**src/rtl/vfx_ctrl_pkg.sv**
```systemverilog
// Shared constants for the video effects control block: register map, CTRL bits,
// commit FSM encoding and the auto-cycle one-hot rotation helper.
package vfx_ctrl_pkg;

    localparam logic [2:0] REG_CTRL        = 3'd0;
    localparam logic [2:0] REG_EFFECT      = 3'd1;
    localparam logic [2:0] REG_KEY         = 3'd2;
    localparam logic [2:0] REG_THRESH      = 3'd3;
    localparam logic [2:0] REG_SUBST       = 3'd4;
    localparam logic [2:0] REG_PERIOD      = 3'd5;
    localparam logic [2:0] REG_FRAME_COUNT = 3'd6;
    localparam logic [2:0] REG_STATUS      = 3'd7;

    localparam int CTRL_COMMIT  = 0;
    localparam int CTRL_AUTO_EN = 1;
    localparam int CTRL_IRQ_EN  = 2;
    localparam int CTRL_PENDING = 3;

    typedef enum logic [1:0] {
        IDLE    = 2'd0,
        PENDING = 2'd1,
        APPLY   = 2'd2
    } state_t;

    localparam int         AUTO_W     = 5;
    localparam logic [4:0] AUTO_FIRST = 5'b00001;

    // Rotate the effect[5:1] group; an empty group restarts at the first effect.
    function automatic logic [AUTO_W-1:0] auto_rotate(input logic [AUTO_W-1:0] cur);
        if (cur == '0)
            return AUTO_FIRST;
        return {cur[AUTO_W-2:0], cur[AUTO_W-1]};
    endfunction

endpackage

```
**src/rtl/vfx_ctrl_autocycle.sv**
```systemverilog
// Demo sequencer: counts frames and advances effect[5:1] one-hot every period frames.
// step fires combinationally on the qualifying SOF; a manual apply on that SOF suppresses it.
module vfx_ctrl_autocycle
    import vfx_ctrl_pkg::*;
(
    input  logic        clk,
    input  logic        reset,
    input  logic        sof,
    input  logic        auto_en,
    input  logic [15:0] period,
    input  logic [7:0]  effect_in,
    input  logic        apply_override,
    output logic [7:0]  effect_next,
    output logic        step
);

    logic [15:0] step_cnt;
    logic [15:0] period_eff;
    logic        last_frame;

    assign period_eff  = (period == 16'd0) ? 16'd1 : period;
    assign last_frame  = ({1'b0, step_cnt} + 17'd1) >= {1'b0, period_eff};
    assign step        = auto_en & sof & ~apply_override & last_frame;
    assign effect_next = {effect_in[7:6], auto_rotate(effect_in[5:1]), effect_in[0]};

    always_ff @(posedge clk or negedge reset) begin
        if (!reset)
            step_cnt <= 16'd0;
        else if (!auto_en || (sof && (apply_override || last_frame)))
            step_cnt <= 16'd0;
        else if (sof)
            step_cnt <= step_cnt + 16'd1;
    end

endmodule

```
**src/rtl/video_effects_ctrl.sv**
```systemverilog
// Avalon-MM shadow register bank committed atomically to the effect outputs at frame start.
// Optional commit-done interrupt is built only when VFX_CTRL_IRQ_EN is defined.
module video_effects_ctrl
    import vfx_ctrl_pkg::*;
#(
    parameter logic [7:0]  DEFAULT_EFFECT = 8'h00,
    parameter logic [15:0] DEFAULT_PERIOD = 16'd60,
    parameter int          FRAME_CNT_W    = 32
) (
    input  logic                   clk,
    input  logic                   reset,
    input  logic [2:0]             avs_address,
    input  logic                   avs_write,
    input  logic [31:0]            avs_writedata,
    input  logic                   avs_read,
    output logic [31:0]            avs_readdata,
    input  logic                   st_valid,
    input  logic                   st_ready,
    input  logic                   st_sop,
    output logic [7:0]             effect,
    output logic [1:0]             effect_delete_rgb,
    output logic [1:0]             effect_quantif_level,
    output logic [15:0]            effect_color_key,
    output logic [15:0]            effect_color_key_threshold,
    output logic [15:0]            effect_color_substitute,
    output logic [FRAME_CNT_W-1:0] frame_count,
    output logic                   irq
);

    state_t      state, state_nxt;
    logic        sof, commit, apply, step;
    logic        auto_en, irq_en_rd, done_rd;
    logic [7:0]  sh_effect, auto_effect;
    logic [1:0]  sh_delete, sh_quant;
    logic [15:0] sh_key, sh_thresh, sh_subst, period;
    logic [31:0] rd_mux;
    logic        unused_wdata;

    assign sof          = st_valid & st_ready & st_sop;
    assign commit       = avs_write && (avs_address == REG_CTRL) && avs_writedata[CTRL_COMMIT];
    assign apply        = (state == APPLY);
    assign unused_wdata = ^avs_writedata[31:16];

    always_ff @(posedge clk or negedge reset) begin
        if (!reset)
            state <= IDLE;
        else
            state <= state_nxt;
    end

    // A commit landing during APPLY is kept by re-entering PENDING afterwards.
    always_comb begin
        state_nxt = state;
        case (state)
            IDLE:    if (commit) state_nxt = PENDING;
            PENDING: if (sof)    state_nxt = APPLY;
            APPLY:   state_nxt = commit ? PENDING : IDLE;
            default: state_nxt = IDLE;
        endcase
    end

    always_ff @(posedge clk or negedge reset) begin
        if (!reset) begin
            sh_effect <= DEFAULT_EFFECT;
            sh_delete <= 2'd0;
            sh_quant  <= 2'd0;
            sh_key    <= 16'd0;
            sh_thresh <= 16'd0;
            sh_subst  <= 16'd0;
            period    <= DEFAULT_PERIOD;
            auto_en   <= 1'b0;
        end else if (avs_write) begin
            case (avs_address)
                REG_CTRL:   auto_en <= avs_writedata[CTRL_AUTO_EN];
                REG_EFFECT: begin
                    sh_effect <= avs_writedata[7:0];
                    sh_delete <= avs_writedata[9:8];
                    sh_quant  <= avs_writedata[11:10];
                end
                REG_KEY:    sh_key    <= avs_writedata[15:0];
                REG_THRESH: sh_thresh <= avs_writedata[15:0];
                REG_SUBST:  sh_subst  <= avs_writedata[15:0];
                REG_PERIOD: period    <= (avs_writedata[15:0] == 16'd0) ? 16'd1 : avs_writedata[15:0];
                default:    ;
            endcase
        end
    end

    vfx_ctrl_autocycle u_autocycle (
        .clk            (clk),
        .reset          (reset),
        .sof            (sof),
        .auto_en        (auto_en),
        .period         (period),
        .effect_in      (effect),
        .apply_override (state == PENDING),
        .effect_next    (auto_effect),
        .step           (step)
    );

    always_ff @(posedge clk or negedge reset) begin
        if (!reset) begin
            effect                     <= DEFAULT_EFFECT;
            effect_delete_rgb          <= 2'd0;
            effect_quantif_level       <= 2'd0;
            effect_color_key           <= 16'd0;
            effect_color_key_threshold <= 16'd0;
            effect_color_substitute    <= 16'd0;
        end else if (apply) begin
            effect                     <= sh_effect;
            effect_delete_rgb          <= sh_delete;
            effect_quantif_level       <= sh_quant;
            effect_color_key           <= sh_key;
            effect_color_key_threshold <= sh_thresh;
            effect_color_substitute    <= sh_subst;
        end else if (step) begin
            effect <= auto_effect;
        end
    end

    always_ff @(posedge clk or negedge reset) begin
        if (!reset)
            frame_count <= '0;
        else if (sof)
            frame_count <= frame_count + 1'b1;
    end

`ifdef VFX_CTRL_IRQ_EN
    logic irq_en, done;

    always_ff @(posedge clk or negedge reset) begin
        if (!reset) begin
            irq_en <= 1'b0;
            done   <= 1'b0;
        end else begin
            if (avs_write && avs_address == REG_CTRL)
                irq_en <= avs_writedata[CTRL_IRQ_EN];
            // Setting on APPLY takes priority over a simultaneous clear.
            if (apply)
                done <= 1'b1;
            else if (avs_write && avs_address == REG_STATUS && avs_writedata[0])
                done <= 1'b0;
        end
    end

    assign irq       = done & irq_en;
    assign irq_en_rd = irq_en;
    assign done_rd   = done;
`else
    assign irq       = 1'b0;
    assign irq_en_rd = 1'b0;
    assign done_rd   = 1'b0;
`endif

    always_comb begin
        rd_mux = 32'd0;
        case (avs_address)
            REG_CTRL: begin
                rd_mux[CTRL_AUTO_EN] = auto_en;
                rd_mux[CTRL_IRQ_EN]  = irq_en_rd;
                rd_mux[CTRL_PENDING] = (state == PENDING);
            end
            REG_EFFECT:      rd_mux[11:0] = {sh_quant, sh_delete, sh_effect};
            REG_KEY:         rd_mux[15:0] = sh_key;
            REG_THRESH:      rd_mux[15:0] = sh_thresh;
            REG_SUBST:       rd_mux[15:0] = sh_subst;
            REG_PERIOD:      rd_mux[15:0] = period;
            REG_FRAME_COUNT: rd_mux       = 32'(frame_count);
            REG_STATUS:      rd_mux[0]    = done_rd;
            default:         rd_mux       = 32'd0;
        endcase
    end

    always_ff @(posedge clk or negedge reset) begin
        if (!reset)
            avs_readdata <= 32'd0;
        else if (avs_read)
            avs_readdata <= rd_mux;
    end

endmodule

```
**config.mk**
```make
export PLATFORM = ihp-sg13g2
export DESIGN_NAME = video_effects_ctrl
export DESIGN_NICKNAME = d
export VERILOG_FILES = /design/src/rtl/vfx_ctrl_pkg.sv /design/src/rtl/vfx_ctrl_autocycle.sv /design/src/rtl/video_effects_ctrl.sv
export SDC_FILE = /design/constraint.sdc
export NUM_CORES = 1
export LEC_CHECK = 0
export ABC_AREA = 1
export BUFFER_PORTS_ARGS = -buffer_cell sg13g2_buf_4
export CAP_MARGIN = 20
export CORE_MARGIN = 20
export CORE_UTILIZATION = 45
export DETAILED_ROUTE_END_ITERATION = 7
export PLACE_DENSITY = 0.7
export SYNTH_ARGS = -nofsm -noshare
export SYNTH_HDL_FRONTEND = slang
export SYNTH_HIERARCHICAL = 1
export SYNTH_SLANG_ARGS = --single-unit
```
**constraint.sdc**
```tcl
create_clock -name clk -period 2 [get_ports clk]
set_input_delay 0 -clock clk [delete_from_list [all_inputs] [get_ports clk]]
set_output_delay 0 -clock clk [all_outputs]
set_load 0.05 [all_outputs]
```
Yosys cells after proc, flatten, opt, wreduce, memory -nomap -nowiden. Cells that the tools add are included.

Register bits: 219. Input port bits: 42. Output and inout bits: 125. Word-level logic and storage cells: 77.

$add $sub $neg: 3. Order comparisons: 1. Equal/unequal tests: 10. Mux-type cells: 18. Bitwise operators: 6. Reductions and logical operators: 20.

Operators with widths (number): two-way mux 16 bit (5); one-hot mux 8 bit (6 select lines) (1); adder 32 x 1 -> 32 bit (second input constant) (1); zero test 16 bit (2); one-hot mux 3 bit (7 select lines) (1); one-hot mux 4 bit (5 select lines) (1); adder 16 x 1 -> 17 bit (second input constant) (1); greater-or-equal comparator 17 x 16 -> 1 bit (1); adder 16 x 1 -> 16 bit (second input constant) (1); AND reduction 2 bit (7); two-way mux 5 bit (2); equality test 3 bit (second input constant) (3); two-way mux 8 bit (1); equality test 3 x 2 -> 1 bit (second input constant) (2); two-way mux 6 bit (1); one-hot mux 1 bit (6 select lines) (1); one-hot mux 2 bit (3 select lines) (1); AND 1 bit (5); zero test 5 bit (1); two-way mux 2 bit (2); nonzero test 2 bit (2); equality test 3 x 1 -> 1 bit (second input constant) (1); logical AND 1 bit (3); zero test 3 bit (1); 9 further kinds (11).

Logic depth before layout (Yosys ltp). Gate-level depths: netlist of the first run.

Depth after elaboration: 7. Gate-level depth with buffers: 26. Mapped depth without buffers: 25.

Cells and area by module. Netlist of the first run, hierarchy kept.

Modules (own cells, without submodules): video_effects_ctrl (times used 1, cells an instance 792, area each 15473.8 µm², seq. area each 9944.7 µm²); vfx_ctrl_autocycle (times used 1, cells an instance 216, area each 2398.6 µm², seq. area each 783.8 µm²).

Least setup slack after synthesis of the first run. OpenSTA, ideal clock, no wires.

Kind: reg-to-reg. Start: reg u_autocycle.step_cnt[0]. End: reg effect[3]. Setup time: 0.127 ns. Arrival: 1.950 ns. Data required time: 1.873 ns. Setup slack: -0.077 ns. Cell stages (with the launch flop): 20. Buffers on the path: 1. Clock period less this slack: 2.077 ns. Cell sequence: dfrbpq_1 -> nand2_2 -> nor3_2 -> nand2_2 -> nor2_2 -> nand3_1 -> nor2_2 -> nand4_1 -> nor2_2 -> nand3_1 -> nand2_1 -> inv_1 -> a22oi_1 -> nand2_2 -> nand2_1 -> and2_1 -> buf_1 -> inv_1 -> nand3_1 -> nand3_1.

Longest elaborated chain between the ends: 4.

RTL lines: from (decl) (RTL line vfx_ctrl_autocycle.sv:17) `logic [15:0] step_cnt;`; from (signal assigned) (RTL line vfx_ctrl_autocycle.sv:32) `step_cnt <= step_cnt + 16'd1;`; adder 16 x 1 -> 17 bit (RTL line vfx_ctrl_autocycle.sv:22) `assign last_frame = ({1'b0, step_cnt} + 17'd1) >= {1'b0, period_eff};`; greater-or-equal comparator 17 x 16 -> 1 bit (RTL line vfx_ctrl_autocycle.sv:22); AND 1 bit (RTL line vfx_ctrl_autocycle.sv:23) `assign step = auto_en & sof & ~apply_override & last_frame;`; via step (RTL line video_effects_ctrl.sv:31) `logic sof, commit, apply, step;`; nonzero test 2 bit (no line); to (signal assigned) (RTL line video_effects_ctrl.sv:110) `effect <= sh_effect;`; to (signal assigned) (RTL line video_effects_ctrl.sv:117) `effect <= auto_effect;`; to (decl) (RTL line video_effects_ctrl.sv:20) `output logic [7:0] effect,`.

The timed path passes the listed nets, and every way through them passes these cells. A chain may end at the register's enable or synchronous reset.

==> results of run 1 <==
==> kinds of logic after synthesis <==
group           synth area share
compound gates            0.1029
xor+xnor                 0.02193
buf+inv                  0.05309
flops                     0.6003
mux                      0.05076
other cells            0.0004061
simple gates              0.1707
==> cells in the final DEF, fill, tap and decap left out, drive strengths merged, types with 29 or more instances in the layout <==
master,n
nand2,205
dfrbpq,219
a21oi,29
o21ai,100
mux2,50
buf,313
inv,100
nand3,50
nor2,51
a22oi,32
==> layer usage <==
metal / share of wire / GRT usage
Metal2: 0.52 / 0.2223
Metal3: 0.43 / 0.1370
Metal4: 0.043 / 0.002418
Metal5: 0 / 0
==> what timing repair did <==
| action | in CTS | in global routing |
|---|---|---|
| hold buffers | 19 | 0 |
| gates resized for setup | 4 | 24 |
| setup endpoints to repair | 8 | 27 |
| endpoints found under the hold margin | 72 | 0 |
| setup buffers | 2 | 7 |
| pin swaps | 1 | 14 |
==> worst min-delay path by stage <==
stage               slack (ns)             start  cells past startpoint          end
finish                    0.02  avs_writedata[1]                      3      auto_en
global route              0.03  avs_writedata[1]                      3      auto_en
CTS                      0.003  avs_writedata[1]                      3  sh_subst[1]
detailed placement        0.18  avs_writedata[2]                      2    period[2]
global placement          0.18  avs_writedata[2]                      2    period[2]
floorplan                 0.08  avs_writedata[2]                      1    period[2]
==> layout make-up <==
type	count	area [um^2]	area share
multi-input cells	636	6232	0.2774
tie cells	1	7.258	0.0003230
inverters	100	555.2	0.02471
repair buffers	298	3509	0.1562
clock buffers	34	1433	0.06379
flip-flops and latches	219	10730	0.4777
==> metrics by stage <==
stage                     hold WS [ns]  power [mW]
after floorplan                0.08146       8.975
after global placement          0.1785       10.11
after detailed placement        0.1800       10.15
after CTS                     0.002557       13.66
after global routing           0.02814       14.00
final                          0.02089       13.62
==> critical path, stage by stage, from the launching register on <==
cell	delay, ns
dfrbpq_1	0.18
inv_1	0.06
nor3_2	0.15
nand2_2	0.09
nor2_2	0.08
nand3_1	0.13
nor2_2	0.09
buf_2	0.10
nand3_1	0.09
buf_1	0.10
nand2_2	0.04
inv_1	0.05
nor2b_1	0.09
a21oi_2	0.05
nand2_2	0.05
nand2_2	0.06
nand2_2	0.05
nand2_2	0.04
nand2_2	0.04
nand2_2	0.07
and2_2	0.13
buf_8	0.09
nand3_1	0.05
nand3_1	0.07
==> sequential cells by signal, indices dropped and copies added (netlist names), 8 cells and up <==
register	count
u_autocycle/step_cnt	16
sh_key	16
effect_color_key	16
avs_readdata	32
sh_subst	16
effect_color_substitute	16
effect	8
effect_color_key_threshold	16
sh_thresh	16
period	16
sh_effect	8
frame_count	32
==> power by group through the flow <==
| stage | Combinational (mW) | Sequential [mW] | Clock [mW] |
|---|---|---|---|
| after floorplan | 0.619 | 8.36 | 0 |
| after global placement | 2.53 | 7.58 | 0 |
| after detailed placement | 2.57 | 7.58 | 0 |
| after CTS | 2.60 | 7.55 | 3.51 |
| after global routing | 2.73 | 7.62 | 3.65 |
| final | 2.57 | 7.54 | 3.50 |
==> reports/metrics.csv, run 1 <==
metric,value,unit
core-area,39060,um^2
period_needed,2.064,ns
ant_nets,0,
clock-root-buffer,buf_8,
hold_violations,0,
tns,-0.7562,ns
slew_headroom,0.7964,
ys.flop_type,dfrbpq_1,
final_cells,1288,
synth_most_common_cell,dfrbpq_1,
required,2.18,ns
fmax,484.5,MHz
crit_path_max_fanout,8,
reg2reg_from,u_autocycle/step_cnt[2],
r2r_slack,-0.06,ns
power_frac_seq,0.554,
dp_hpwl,30.77,mm
power.density,605.9,nW/um^2
wirelength,39.16,mm
finalCritPeriodShare,1.032,
p_int,10.35,mW
antenna_found_initial,0,
clk_pin_slew,0.03,ns
cts_made_buffers,33,
rsz0062_at_grt,yes,
area_growth,25.72,%
drc,0,
synth-seq-area-share,0.6003,
drt-metal2-wl,20.49,mm
ys_ff_latch,219,
nets,1331,
cts.path.max_buffers,3,
gp_congestion,0.5249,
nWellTaps,0,
pwr-share-clk,0.257,
critPathArrivalTime,2.24,ns
wl_per_cell,30.41,um
fin_area,22470,um^2
setup_viol,19,
drive_gt1_frac,0.1793,
die_area,57260,um^2
synthTopCellsByArea,"dfrbpq_1, nand2_1, mux2_1",
synth_fp_nets,1050,
hp-class,input pin to register,
grt_max_degree,9,
wl_metal4,1.701,mm
num_antenna_cells,0,
dieHeight,239.3,um
row_count,52,
drt-initial-drc-count,385,
yosysTopAreaCellShare,0.6003,
yosysWarnings,4,
io_pins,167,
initial_utilization,0.4576,
p_sw_frac,0.2395,
cts.sinks,219,
power.share.combinational,0.189,
postLayoutCoreUtil,0.5753,
grt_pass1_wl,58.59,mm
violations,setup timing,
syn-cell-area,17870,um^2
slew_viol_final,0,
place_area,20550,um^2
endpoint,effect[0],
syn_area_per_cell,17.73,um^2
port_buffers,149,
vdd_ir_drop_max,14.86,mV
reg2reg_depth,23,
worstSetupPathType,register to register,
finClkSkew,0.01010,ns
outcome,finished with violations,
worstSetupStartpointType,register,
h-tree-depth,2,
route.metal3.wl,16.97,mm
dp.cells,1226,
die_x,239.3,um
synth_top_area_cell,dfrbpq_1,
synthCells,1008,
grt_pass1_vias,8078,
cap_violations,0,
synth_cell_types,30,
synth_common_cells,"dfrbpq_1, nand2_1, o21ai_1",
dr.pass1.iters,5,
grt_usage,0.08807,
startpoint,u_autocycle/step_cnt[2],
reg2reg_to,effect[0],
switching_power,3.261,mW
avgViaCountPerCell,6.294,
dp_slack,-0.02951,ns
max_slew.worst_pin.slew,0.5106,ns
cts_tree,done,
fanout_violations,0,
clk_latency,0.31,ns
critPathCaptureType,register,
vias,8107,
grt_overflow,0,
finalWorstSetupSlack,-0.06397,ns
n_fill_cell,2038,
leakagePower,1199,nW
Note: power is estimated with default switching activity, not from simulation.
==> run 2, diff against run 1 <==
==> constraint.sdc (replaced) <==
create_clock -name clk -period 2 [get_ports clk]
set_input_delay 0.3 -clock clk [delete_from_list [all_inputs] [get_ports clk]]
set_output_delay 0.3 -clock clk [all_outputs]
set_load 0.05 [all_outputs]
==> reports/metrics.csv, run 2 (synthesis results as in run 1) <==
metric,value,unit,change
cp_num_buf_inv,2,,-3
port_buffers,149,,unchanged
cts.sinks,219,,unchanged
slew_headroom,0.8328,,+0.03640
vias,8147,,+0.49%
cap_violations,0,,unchanged
gp_congestion,0.5240,,-0.17%
grt_pass1_vias,8223,,+1.8%
cts_tree,done,,
rsz0062_at_grt,yes,,
drc,0,,unchanged
hold_violations,0,,unchanged
power.density,607.5,nW/um^2,+0.26%
drive_gt1_frac,0.1824,,+0.003032
finClkSkew,0.007298,ns,-0.002801 ns
area_growth,25.15,%,
clk_latency,0.31,ns,about the same
finalCritPeriodShare,1.028,,-0.004181
dp_hpwl,30.57,mm,-0.65%
worstSetupStartpointType,register,,
wirelength,38.93,mm,-0.58%
die_x,239.3,um,unchanged
finalWorstSetupSlack,-0.05560,ns,+0.008362 ns
required,2.18,ns,about the same
clk_pin_slew,0.03,ns,about the same
n_fill_cell,2011,,-1.3%
dr.pass1.iters,6,,+1
avgViaCountPerCell,6.296,,about the same
layout_commonest_cell,dfrbpq_1,,
die_area,57260,um^2,unchanged
fmax,486.5,MHz,+0.41%
slowest_delay,0.19,ns,about the same
grt_max_degree,9,,unchanged
route.metal3.wl,16.78,mm,-1.1%
clock-root-buffer,buf_8,,
leakagePower,1211,nW,+0.99%
slew_viol_final,0,,unchanged
num_antenna_cells,0,,unchanged
reg2reg_to,effect[3],,
p_total,13.59,mW,-0.19%
io_pins,167,,unchanged
max_slew.worst_pin.slew,0.4193,ns,-0.09127 ns
wl_per_cell,30.09,um,-1.0%
drt-initial-drc-count,543,,+41%
final_cell_mix,"dfrbpq_1, nand2_1, buf_4",,
reg2reg_from,u_autocycle/step_cnt[1],,
grt_pass1_wl,58.67,mm,+0.13%
drt-metal2-wl,20.44,mm,-0.28%
reg2reg_depth,18,,-22%
wl_metal4,1.703,mm,+0.12%
setup_viol,9,,-10
critPathCaptureType,register,,
nWellTaps,0,,unchanged
antenna_found_initial,0,,unchanged
grt_usage,0.08774,,-0.0003330
violations,setup timing,,
ant_nets,0,,unchanged
nets,1337,,+0.45%
cts.path.max_buffers,3,,unchanged
r2r_slack,-0.06,ns,about the same
path_cells,"nand2_2, nor3_2, nand2_2, nor2_2, nand3_1, nor2_2, nand4_1, nor2_2, nand3_1, nand2_1, inv_2, a22oi_1, nand2_2, nand2_2, and2_2, buf_8, nand3_1, nand3_1",,
fin_area,22370,um^2,-0.45%
crit_path_max_fanout,6,,-2
worst-path-stages,18,,-22%
endpoint,effect[3],,
row_count,52,,unchanged
critPathArrivalTime,2.24,ns,about the same
hp-class,input pin to register,,
reg_top3,"avs_readdata x32, frame_count x32",,
cts_made_buffers,33,,unchanged
initial_utilization,0.4576,,unchanged
fanout_violations,0,,unchanged
core-area,39060,um^2,unchanged
h-tree-depth,2,,unchanged
critPathTopFamily,simple AND/OR/NAND/NOR gates,,
outcome,finished with violations,,
startpoint,u_autocycle/step_cnt[1],,
worstSetupPathType,register to register,,
dieHeight,239.3,um,unchanged
grt_overflow,0,,unchanged
vdd_ir_drop_max,9.022,mV,-39%
slowest_stage,dfrbpq_2,,
place_area,20660,um^2,+0.56%
period_needed,2.056,ns,-0.008362 ns
## run 2: cell types whose count changed in the layout (fill, tap and decap cells not counted), sizes merged
cell         change
buf             +25
dlygate4sd3     -19
## run 2: cell type report
cell class / instances / area (um^2) / share of cell area
flip-flops and latches: 219 / 10730 / 0.4798
inverters: 100 / 555.2 / 0.02482
tie cells: 1 / 7.258 / 0.0003244
repair buffers: 304 / 3404 / 0.1522
multi-input cells: 636 / 6238 / 0.2789
clock buffers: 34 / 1433 / 0.06408
## run 2: what timing repair did
item / in CTS / in global routing
setup endpoints to repair: 12 / 28
gates cloned: 0 / 0
resized for setup: 3 / 29
hold buffers: 0 / 0
pin swaps: 5 / 18
setup buffers: 3 / 17
## run 2: stage by stage
step	utilization	setup TNS, ns	hold WS [ns]	cells	worst slack, ns
after detailed placement	0.5290	-0.1694	0.2827	1241	-0.03499
after global placement	0.5290	0	0.2797	1241	0.01793
after CTS	0.5668	0	0.1513	1278	0.002478
after global routing	0.5727	-3.767	0.1416	1294	-0.2098
after floorplan	-	0	0.2679	1008	0.005493
final	0.5727	-0.2517	0.1704	1294	-0.05560
## run 2: worst min-delay path by stage
stage | startpoint | end | slack (ns) | cells past startpoint
6_report | avs_writedata[4] | period[4] | 0.17 | 2
5_1_grt | avs_writedata[4] | period[4] | 0.14 | 2
4_1_cts | avs_writedata[3] | period[3] | 0.15 | 2
3_5_place_dp | period[2] | period[2] | 0.28 | 2
3_3_place_gp | period[5] | period[5] | 0.28 | 2
2_1_floorplan | period[2] | period[2] | 0.27 | 2
## run 2: per-layer routing
| layer | global-route usage | vias up | share of wire |
|---|---|---|---|
| Metal3 | 0.1373 | 195 | 0.43 |
| Metal1 | - | 4126 | - |
| Metal2 | 0.2191 | 3820 | 0.52 |
| Metal4 | 0.003702 | 6 | 0.044 |
| Metal5 | 0 | - | 0.00044 |
## run 2: where the power goes
group          internal [mW]  switching, mW
registers               7.09          0.452
logic                  0.973           1.57
clock network           2.28           1.23
